**src/rtl/high_bit_grant_scheduler_if.sv**
```systemverilog
// Request/grant bundle between a requester-side agent and the high-bit grant scheduler.
// The master drives requests and grant handshakes; the slave (scheduler) reports grant state.
interface high_bit_grant_scheduler_if #(
   parameter int unsigned REQ_WIDTH = 8
);
   localparam int unsigned ID_WIDTH = $clog2(REQ_WIDTH);

   logic [REQ_WIDTH-1:0] req_in;
   logic                 grant_ready;
   logic                 done;
   logic                 grant_valid;
   logic [ID_WIDTH-1:0]  grant_id;
   logic                 busy;
   logic [REQ_WIDTH-1:0] pending;

   modport master (
      output req_in,
      output grant_ready,
      output done,
      input  grant_valid,
      input  grant_id,
      input  busy,
      input  pending
   );

   modport slave (
      input  req_in,
      input  grant_ready,
      input  done,
      output grant_valid,
      output grant_id,
      output busy,
      output pending
   );
endinterface

```
**src/rtl/high_bit_grant_scheduler.sv**
```systemverilog
// Fixed-priority (highest index wins) grant scheduler with sticky pending requests.
// The winning index is resolved one bit per cycle, MSB first, over a frozen snapshot.
module high_bit_grant_scheduler #(
   parameter int unsigned REQ_WIDTH = 8
) (
   input logic                       clk,
   input logic                       rst,
   high_bit_grant_scheduler_if.slave bus
);

   localparam int unsigned ID_WIDTH   = $clog2(REQ_WIDTH);
   localparam int unsigned SEARCH_LAT = (ID_WIDTH > 1) ? ID_WIDTH : 1;
   localparam int unsigned CNT_WIDTH  = (SEARCH_LAT > 1) ? $clog2(SEARCH_LAT) : 1;

   localparam logic [1:0] StIdle   = 2'd0;
   localparam logic [1:0] StSearch = 2'd1;
   localparam logic [1:0] StOffer  = 2'd2;
   localparam logic [1:0] StActive = 2'd3;

   logic [1:0]           state_q, state_d;
   logic [REQ_WIDTH-1:0] pending_q, pending_d;
   logic [REQ_WIDTH-1:0] snap_q, snap_d;
   logic [CNT_WIDTH-1:0] cnt_q, cnt_d;
   logic [ID_WIDTH-1:0]  idx_q, idx_d;
   logic [ID_WIDTH-1:0]  gid_q, gid_d;

   logic [REQ_WIDTH-1:0] clear_mask;
   logic [ID_WIDTH-1:0]  idx_step;
   logic                 upper_hit;
   int unsigned          bit_sel;
   logic [31:0]          idx_ext;

   // Search step: index bit cnt_q is set when some snapshot bit shares the already-resolved
   // higher index bits and has bit cnt_q set.
   always_comb begin
      bit_sel   = 32'(cnt_q);
      idx_ext   = 32'(idx_q);
      upper_hit = 1'b0;
      for (int unsigned i = 0; i < REQ_WIDTH; i++) begin
         if (snap_q[i] && i[bit_sel] &&
             ((i >> (bit_sel + 1)) == (idx_ext >> (bit_sel + 1)))) begin
            upper_hit = 1'b1;
         end
      end
      idx_step          = idx_q;
      idx_step[cnt_q]   = upper_hit;
   end

   // A request arriving on the bit being cleared wins, so it is never lost.
   always_comb begin
      clear_mask = '0;
      if (state_q == StOffer && bus.grant_ready) begin
         clear_mask = REQ_WIDTH'(1) << gid_q;
      end
      pending_d = (pending_q & ~clear_mask) | bus.req_in;
   end

   always_comb begin
      state_d = state_q;
      snap_d  = snap_q;
      cnt_d   = cnt_q;
      idx_d   = idx_q;
      gid_d   = gid_q;
      case (state_q)
         StIdle: begin
            if (|pending_q) begin
               snap_d  = pending_q;
               cnt_d   = CNT_WIDTH'(SEARCH_LAT - 1);
               idx_d   = '0;
               state_d = StSearch;
            end
         end
         StSearch: begin
            idx_d = idx_step;
            if (cnt_q == '0) begin
               gid_d   = idx_step;
               state_d = StOffer;
            end else begin
               cnt_d = cnt_q - CNT_WIDTH'(1);
            end
         end
         StOffer: begin
            if (bus.grant_ready) begin
               state_d = StActive;
            end
         end
         StActive: begin
            if (bus.done) begin
               state_d = StIdle;
            end
         end
         default: state_d = StIdle;
      endcase
   end

   always_ff @(posedge clk) begin
      if (rst) begin
         state_q   <= StIdle;
         pending_q <= '0;
         snap_q    <= '0;
         cnt_q     <= '0;
         idx_q     <= '0;
         gid_q     <= '0;
      end else begin
         state_q   <= state_d;
         pending_q <= pending_d;
         snap_q    <= snap_d;
         cnt_q     <= cnt_d;
         idx_q     <= idx_d;
         gid_q     <= gid_d;
      end
   end

   assign bus.grant_valid = (state_q == StOffer);
   assign bus.busy        = (state_q == StActive);
   assign bus.grant_id    = gid_q;
   assign bus.pending     = pending_q;

endmodule

```
**src/flat_wrapper.sv**
```systemverilog
// flat-port wrapper written by rule: the top's interface ports become plain ports
module high_bit_grant_scheduler_flat 
#(
   parameter int unsigned REQ_WIDTH = 8
)
  (clk, rst, bus_req_in, bus_grant_ready, bus_done, bus_grant_valid, bus_grant_id, bus_busy, bus_pending);
  high_bit_grant_scheduler_if #(.REQ_WIDTH(REQ_WIDTH)) bus_i ();
  input logic clk;
  input logic rst;
  input wire logic [$bits(bus_i.req_in)-1:0] bus_req_in;
  input wire logic [$bits(bus_i.grant_ready)-1:0] bus_grant_ready;
  input wire logic [$bits(bus_i.done)-1:0] bus_done;
  output wire logic [$bits(bus_i.grant_valid)-1:0] bus_grant_valid;
  output wire logic [$bits(bus_i.grant_id)-1:0] bus_grant_id;
  output wire logic [$bits(bus_i.busy)-1:0] bus_busy;
  output wire logic [$bits(bus_i.pending)-1:0] bus_pending;
  assign bus_i.req_in = bus_req_in;
  assign bus_i.grant_ready = bus_grant_ready;
  assign bus_i.done = bus_done;
  assign bus_grant_valid = bus_i.grant_valid;
  assign bus_grant_id = bus_i.grant_id;
  assign bus_busy = bus_i.busy;
  assign bus_pending = bus_i.pending;
  high_bit_grant_scheduler #(.REQ_WIDTH(REQ_WIDTH)) u_core (.clk(clk), .rst(rst), .bus(bus_i));
endmodule
```
**config.mk**
```make
export PLATFORM = ihp-sg13g2
export DESIGN_NAME = high_bit_grant_scheduler_flat
export DESIGN_NICKNAME = d
export VERILOG_FILES = /design/src/rtl/high_bit_grant_scheduler_if.sv /design/src/rtl/high_bit_grant_scheduler.sv /design/src/flat_wrapper.sv
export SDC_FILE = /design/constraint.sdc
export NUM_CORES = 1
export LEC_CHECK = 0
export ABC_AREA = 0
export BUFFER_PORTS_ARGS = -buffer_cell sg13g2_buf_2
export CAP_MARGIN = 20
export CORE_MARGIN = 35
export CORE_UTILIZATION = 45
export DETAILED_ROUTE_END_ITERATION = 8
export PLACE_DENSITY_LB_ADDON = 0.15
export SLEW_MARGIN = 15
export SYNTH_ARGS = -nofsm -noshare
export SYNTH_HDL_FRONTEND = slang
export SYNTH_SLANG_ARGS = --single-unit
```
**constraint.sdc**
```tcl
create_clock -name clk -period 1.57 [get_ports clk]
set_input_delay 0 -clock clk [delete_from_list [all_inputs] [get_ports clk]]
set_output_delay 0 -clock clk [all_outputs]
set_load 0.1 [all_outputs]
```
# Word level (Yosys, flattened, before mapping)
# Cells that the tools add are included.
# totals
reg_bits,26
in_bits,12
out_inout_bits,13
wordCells,105
# op_classes
n_addsub,2
order_cmp,3
eq_ne,16
shifts,10
mux,38
bitwise,3
reduce_logical,27
# op_table
op,count
$eq 32x32->1,8
$shr 3x32->32 const A,4
$shr 1x32->32 const A,2
$shr 2x32->32 const A,2
$shr 3x32->32,1
$logic_and 1x1->1,18
$mux 1,17
$bmux 1 s2,8
$mux 2,6
$and 8x8->8,1
$mux 8,1
$not 8->8,1
$or 8x8->8,1
$pmux 2 s4,1
$reduce_or 8->1,1
$shl 1x3->8 const A,1
$lt 2x6->1 const B,1
$ne 2x2->1 const B,3
$pmux 3 s2,1
$reduce_and 2->1,3
$eq 2x2->1 const B,2
$logic_not 2->1,2
$ne 2x1->1 const B,2
$pmux 2 s2,1
11 further kinds,11

# Longest topological paths before layout
# Gate-level depths: netlist (run 1).
# depth
word_depth,14
ltp_mapped,6
depth_no_buf,4

# Least setup slack after synthesis (run 1)
# Ideal clock, no wire load.
# synth_path
path_kind,reg-to-reg
startpoint,register u_core.state_q[1]
endpoint,register u_core.pending_q[4] (netlist: u_core.bus.pending[4])
setup_ps,125
arrival_time_ps,1440
required_ps,1445
path_slack_ps,5
stages_incl_launch_ff,5
period_less_slack_ps,1565
cell_sequence,dfrbpq_1 > nor2b_1 > nand3_1 > nor4_1 > nor3_1
# synth_via
elab_chain_len,6
# synth_lines
item,line_no,text
start: declaration,high_bit_grant_scheduler.sv:20,"logic [1:0] state_q, state_d;"
start signal: assignment,high_bit_grant_scheduler.sv:98,state_q <= StIdle;
start signal: assignment,high_bit_grant_scheduler.sv:105,state_q <= state_d;
$eq 2x2->1,--,
via bus_grant_valid,flat_wrapper.sv:13,output wire logic [$bits(bus_i.grant_valid)-1:0] bus_grant_valid;
$logic_and 1x1->1,high_bit_grant_scheduler.sv:52,if (state_q == StOffer && bus.grant_ready) begin
$mux 8,high_bit_grant_scheduler.sv:52,
$not 8->8,high_bit_grant_scheduler.sv:55,pending_d = (pending_q & ~clear_mask) | bus.req_in;
$and 8x8->8,high_bit_grant_scheduler.sv:55,
$or 8x8->8,high_bit_grant_scheduler.sv:55,
end signal: assignment,high_bit_grant_scheduler.sv:106,pending_q <= pending_d;
end: declaration,high_bit_grant_scheduler.sv:21,"logic [REQ_WIDTH-1:0] pending_q, pending_d;"
# The timed path passes the listed nets, and every way through them passes these cells.
# A chain may end at the register's enable or synchronous reset.

# Worst setup path in the final report (run 1)
# layout_path
startpoint,register u_core.pending_q[4] (netlist: u_core.bus.pending[4])
endpoint,register u_core.snap_q[4]
# layout_via
elab_chain_len,2
# layout_lines
item,line_no,text
$reduce_or 8->1,high_bit_grant_scheduler.sv:66,if (|pending_q) begin
$reduce_and 2->1 (no source line),--,
end signal: assignment,high_bit_grant_scheduler.sv:107,snap_q <= snap_d;
end: declaration,high_bit_grant_scheduler.sv:22,"logic [REQ_WIDTH-1:0] snap_q, snap_d;"
# Parallel ways exist; a longest one is shown, timed or not.

==> results of run 1 <==
## what timing repair did
action,CTS,global route
endpoints found under the setup margin,0,0
resized for setup,0,0
endpoints found under the hold margin,9,0
hold buffers,9,0
## metrics by stage
| stage | hold slack (ns) | total power [mW] |
|---|---|---|
| 3_3_place_gp | 0.164 | 1.20 |
| 6_report | 0.0441 | 1.39 |
| 3_5_place_dp | 0.173 | 1.21 |
| 2_1_floorplan | 0.103 | 1.15 |
| 4_1_cts | 0.0296 | 1.40 |
| 5_1_grt | 0.0145 | 1.45 |
## worst paths after layout
| check | from | to | slack [ns] | cells after the start |
|---|---|---|---|---|
| min reg2reg | u_core.snap_q[2] | u_core.snap_q[2] | 0.32 | 2 |
| max | u_core.bus.pending[4] | u_core.snap_q[4] | 0.40 | 5 |
| max reg2reg | u_core.bus.pending[4] | u_core.snap_q[4] | 0.40 | 5 |
| min | bus_grant_ready | u_core.state_q[0] | 0.04 | 3 |
## critical path, cell delays in order, from the launching register on
cell and delay, ns:
dfrbpq_1 0.22, or4_1 0.25, o21ai_1 0.24, buf_1 0.18
nand2_1 0.07, a21oi_1 0.08
## cells by family after synthesis
kind of cell | synth area share [%]
and+or+nand+nor | 22.7
AOI/OAI and AO/OA | 15.7
DFF | 54.6
buffers and inverters | 4.89
muxes | 1.77
other | 0.337
## metal layers
| layer | up-vias | wire, um | global-route usage (%) | part of all wire (%) |
|---|---|---|---|---|
| Metal2 | 453 | 2490 | 7.80 | 55 |
| Metal5 | - | 0 | 0 | 0 |
| Metal3 | 8 | 1980 | 5.16 | 44 |
| Metal1 | 569 | - | - | - |
| Metal4 | 0 | 25 | 0 | 0.56 |
## layout by cell type, fill, tap and decap left out
cell           synthesis  layout
or2_1                  1       1
dfrbpq_1              24      24
and2_1                 1       1
nand3_1                1       1
dlygate4sd3_1          0       9
a21oi_1               24      24
nor2b_1                1       1
a22oi_1                1       1
buf_1                  4       7
o21ai_1               12      12
buf_2                  0      29
inv_1                  7       7
nand3b_1               3       3
nor3_1                 6       6
tiehi                  1      24
nor2_1                 4       4
or4_1                  3       3
nor4_1                 3       3
nor3_2                 1       1
mux4_1                 1       1
nand2b_1               9       9
nor2_2                 1       1
nand2_1               20      20
## where the power goes
group / internal, mW / total [mW] / switching, mW
registers: 0.889 / 0.928 / 0.0390
clock network: 0.0638 / 0.183 / 0.119
logic: 0.0938 / 0.279 / 0.185
total: 1.05 / 1.39 / 0.344
## flip-flops by register name (all words and copies together), names as in the netlist
signal	flops
u_core.bus.grant_id	3
u_core.bus.pending	8
u_core.cnt_q	2
u_core.idx_q	2
u_core.snap_q	7
u_core.state_q	2
## area by class of cell
class / count / area [sq um]
clock buffers: 5 / 45.4
multi-input cells: 92 / 864
flip-flops and latches: 24 / 1180
tie cells: 24 / 174
inverters: 7 / 38.1
repair buffers: 40 / 415
fillers: 247 / 1700
==> reports/metrics.yaml, run 1 <==
drive_gt1_share_pct: 16.1
fp.dieW_um: 139
drtIter0Drc: 38
period_share_pct: 74.6
hold_viol: 0
synth_flop_cell: "dfrbpq_1"
placed_cells: 178
cp-start-kind: "register"
place_ws_ns: 0.427
power_density_mw_per_mm2: 513
overflow: 0
first_pass_iters: 4
synth_area_per_cell_sq_um: 16.6
yosys.area.top_type: "dfrbpq_1"
final_cells: 192
cts.sinks: 24
synth_cells: 130
design_area_sq_mm: 0.00271
finalSetupViolations: 0
cts_setup_buffers: 0
cts_buffers: 5
synth_top_area_share_pct: 54.6
final-max-slew-violation-count: 0
drv_fanout: 0
synth_commonest_cells: "a21oi_1, dfrbpq_1, nand2_1"
vias_per_cell: 5.36
antennaDiodeCount: 0
hp-class: "in -> reg"
worst_slew_pin_slew_ns: 0.248
die-area_sq_mm: 0.0194
yosysWarnings: 3
antenna_found_initial: 0
cts_tree: "built"
synth_area_leaders: "dfrbpq_1, a21oi_1, nand2_1"
slew_headroom_pct: 90.1
nets: 206
num_rows: 17
clockRootBuffer: "buf_2"
skew_ns: 0.00798
core_sq_mm: 0.00441
power.leakage_nw: 117
synth_cell_type_count: 23
utilization_pct: 61.5
gp_congestion: 0.496
tap_cells: 0
worstPathRequired_ns: 1.64
start_util_pct: 48.8
avgRoutedWirePerCell_um: 23.4
critical_path_class: "reg -> reg"
clock_path_buffers: 2
num_vias: 1030
max_freq_mhz: 854
outcome: "complete, no violations"
crit_fanout: 5
place_hpwl_mm: 3.56
layout_setup_ws_ns: 0.399
htree_levels: 2
min_period_ns: 1.17
ir_drop_uv: 2710
syn2layout_area_growth_pct: 26.1
route.detailed.drc: 0
numPortBuffers: 24
cts.clk_slew.worst_paths_ns: 0.07
ioPinCount: 25
syn-cell-area_sq_mm: 0.00215
drv_cap: 0
rsz0062_at_grt: "no"
grt_first_pass_wirelength_mm: 6.86
grt_pass1_vias: 1077
tns_ns: 0
placed_area_sq_mm: 0.00252
grt_max_degree: 9
synth-seq-cells: 24
ant_nets: 0
clock_latency_ns: 0.20
track_usage_pct: 3.17
fp.dieH_um: 139
end_kind: "register"
yosysSeqAreaShare_pct: 54.6
routed_wl_mm: 4.50
cp.arrival_ns: 1.24
No activity file was read; power rests on OpenSTA's default activity.
==> run 2, diff against run 1 <==
- clock period: 1.57 -> 1.2 ns (I/O delays scaled with it)
==> reports/metrics.yaml, run 2 (same netlist as run 1, synthesis figures left out) <==
period_share_pct: 87.9
wl_metal2_mm: 2.52
antennaDiodeCount: 0
avgRoutedWirePerCell_um: 23.8
num_rows: 17
layout_setup_ws_ns: 0.145
r2r_start: "u_core.bus.pending[4]"
critPathSlowestCell: "or4_1"
cp.arrival_ns: 1.13
route.metal4.wl_um: 52
drtIter0Drc: 27
finalSetupViolations: 0
power.leakage_nw: 116
cts.sinks: 24
cts_resized: 0
routed_wl_mm: 4.61
combPwrFrac_pct: 21.1
fp.dieH_um: 139
wl_metal3_mm: 2.03
max_stage_delay_ns: 0.25
numPortBuffers: 24
slew_headroom_pct: 90.9
outcome: "complete, no violations"
track_usage_pct: 3.27
rrSetupSlack_ns: 0.15
p_sw_mw: 0.461
clock_latency_ns: 0.20
path_depth: 5
ioPinCount: 25
crit_fanout: 7
power_density_mw_per_mm2: 674
power_frac_seq_pct: 65.7
max_freq_mhz: 948
startpoint: "u_core.bus.pending[4]"
grt_max_degree: 9
cts_buffers: 5
cp_cell_sequence: "or4_1, o21ai_1, buf_1, nand2_1, a21oi_1"
largest_register_ffs: 8
cts_tree: "built"
min_period_ns: 1.05
vias_per_cell: 5.52
hold_viol: 0
nets: 208
place_hpwl_mm: 3.61
placed_area_sq_mm: 0.00254
crit_buf_inv: 1
rsz0062_at_grt: "no"
drive_gt1_share_pct: 16.5
clock_path_buffers: 2
overflow: 0
drv_cap: 0
skew_ns: 0.00533
grt_pass1_vias: 1063
path_delay_family: "simple AND/OR/NAND/NOR gates"
cts.clk_slew.worst_paths_ns: 0.06
place_ws_ns: 0.187
endpoint: "u_core.snap_q[4]"
drv_fanout: 0
mostFrequentLayoutCells: "buf_2, a21oi_1, dfrbpq_1, tiehi, nand2_1"
syn2layout_area_growth_pct: 26.9
antenna_found_initial: 0
regToRegEndpoint: "u_core.snap_q[4]"
fillers: 239
core_sq_mm: 0.00441
p_sw_share_pct: 25.1
fp.dieW_um: 139
ant_nets: 0
tap_cells: 0
worstPathRequired_ns: 1.27
final-max-slew-violation-count: 0
final_common_cell: "buf_2"
tns_ns: 0
first_pass_iters: 4
end_kind: "register"
grt_first_pass_wirelength_mm: 7.08
reg2regPathDepth: 5
design_area_sq_mm: 0.00273
gp_congestion: 0.532
worst_slew_pin_slew_ns: 0.227
die-area_sq_mm: 0.0194
start_util_pct: 48.8
ir_drop_uv: 3640
clockRootBuffer: "buf_2"
critical_path_class: "reg -> reg"
cp-start-kind: "register"
num_vias: 1070
utilization_pct: 61.9
power_frac_clock_pct: 13.2
hp-class: "in -> reg"
htree_levels: 2
route.detailed.drc: 0
internal-power_mw: 1.38
## run 2: cell count changes in the layout (fill, tap and decap cells not counted), sizes merged
cell | previous run | this run
buf | 36 | 38
## run 2: per-layer routing
layer / global-route usage (%) / vias up / part of all wire [%]
Metal1: - / 570 / -
Metal2: 7.91 / 484 / 55
Metal3: 5.41 / 14 / 44
Metal4: 0 / 2 / 1.1
Metal5: 0 / - / 0.043
## run 2: power by group through the flow
stage / Combinational, mW / Sequential (mW) / Clock (mW)
after floorplan: 0.229 / 1.28 / 0
after global placement: 0.362 / 1.23 / 0
after detailed placement: 0.367 / 1.23 / 0
after CTS: 0.387 / 1.21 / 0.248
after global routing: 0.419 / 1.21 / 0.273
final: 0.388 / 1.21 / 0.242
## run 2: per-stage QoR
| stage | power [mW] | instances | hold WS, ns |
|---|---|---|---|
| after floorplan | 1.51 | 153 | 0.103 |
| after global routing | 1.91 | 194 | 0.0317 |
| after CTS | 1.84 | 194 | 0.0325 |
| final | 1.84 | 194 | 0.0438 |
| after global placement | 1.59 | 180 | 0.172 |
| after detailed placement | 1.60 | 180 | 0.172 |
## run 2: worst register-to-register path: cells and delay by family, from the launching register on
| kind | cells | stage delay [ns] |
|---|---|---|
| compound gates | 2 | 0.21 |
| buf+inv | 1 | 0.17 |
| simple gates | 2 | 0.33 |
| flops | 1 | 0.22 |
## run 2: area by class of cell
| cell class | instances | area, sq um | area share, % |
|---|---|---|---|
| timing repair buffer | 42 | 430 | 15.7 |
| inverter | 7 | 38.1 | 1.40 |
| multi-input combinational | 92 | 867 | 31.8 |
| tie | 24 | 174 | 6.38 |
| sequential | 24 | 1180 | 43.1 |
| clock buffer | 5 | 45.4 | 1.66 |
## run 2: worst min-delay path by stage
stage,from,to,slack [ns],depth (start not counted)
floorplan,bus_req_in[1],u_core.bus.pending[1],0.10,2
global placement,bus_req_in[7],u_core.bus.pending[7],0.17,3
detailed placement,bus_req_in[5],u_core.bus.pending[5],0.17,3
CTS,bus_grant_ready,u_core.state_q[0],0.03,3
global route,bus_grant_ready,u_core.state_q[0],0.03,3
finish,bus_grant_ready,u_core.state_q[0],0.04,3
## run 2: repair_timing
action | in CTS | in global routing
hold buffers | 9 | 0
hold endpoints to repair | 9 | 0
setup buffers | 0 | 0
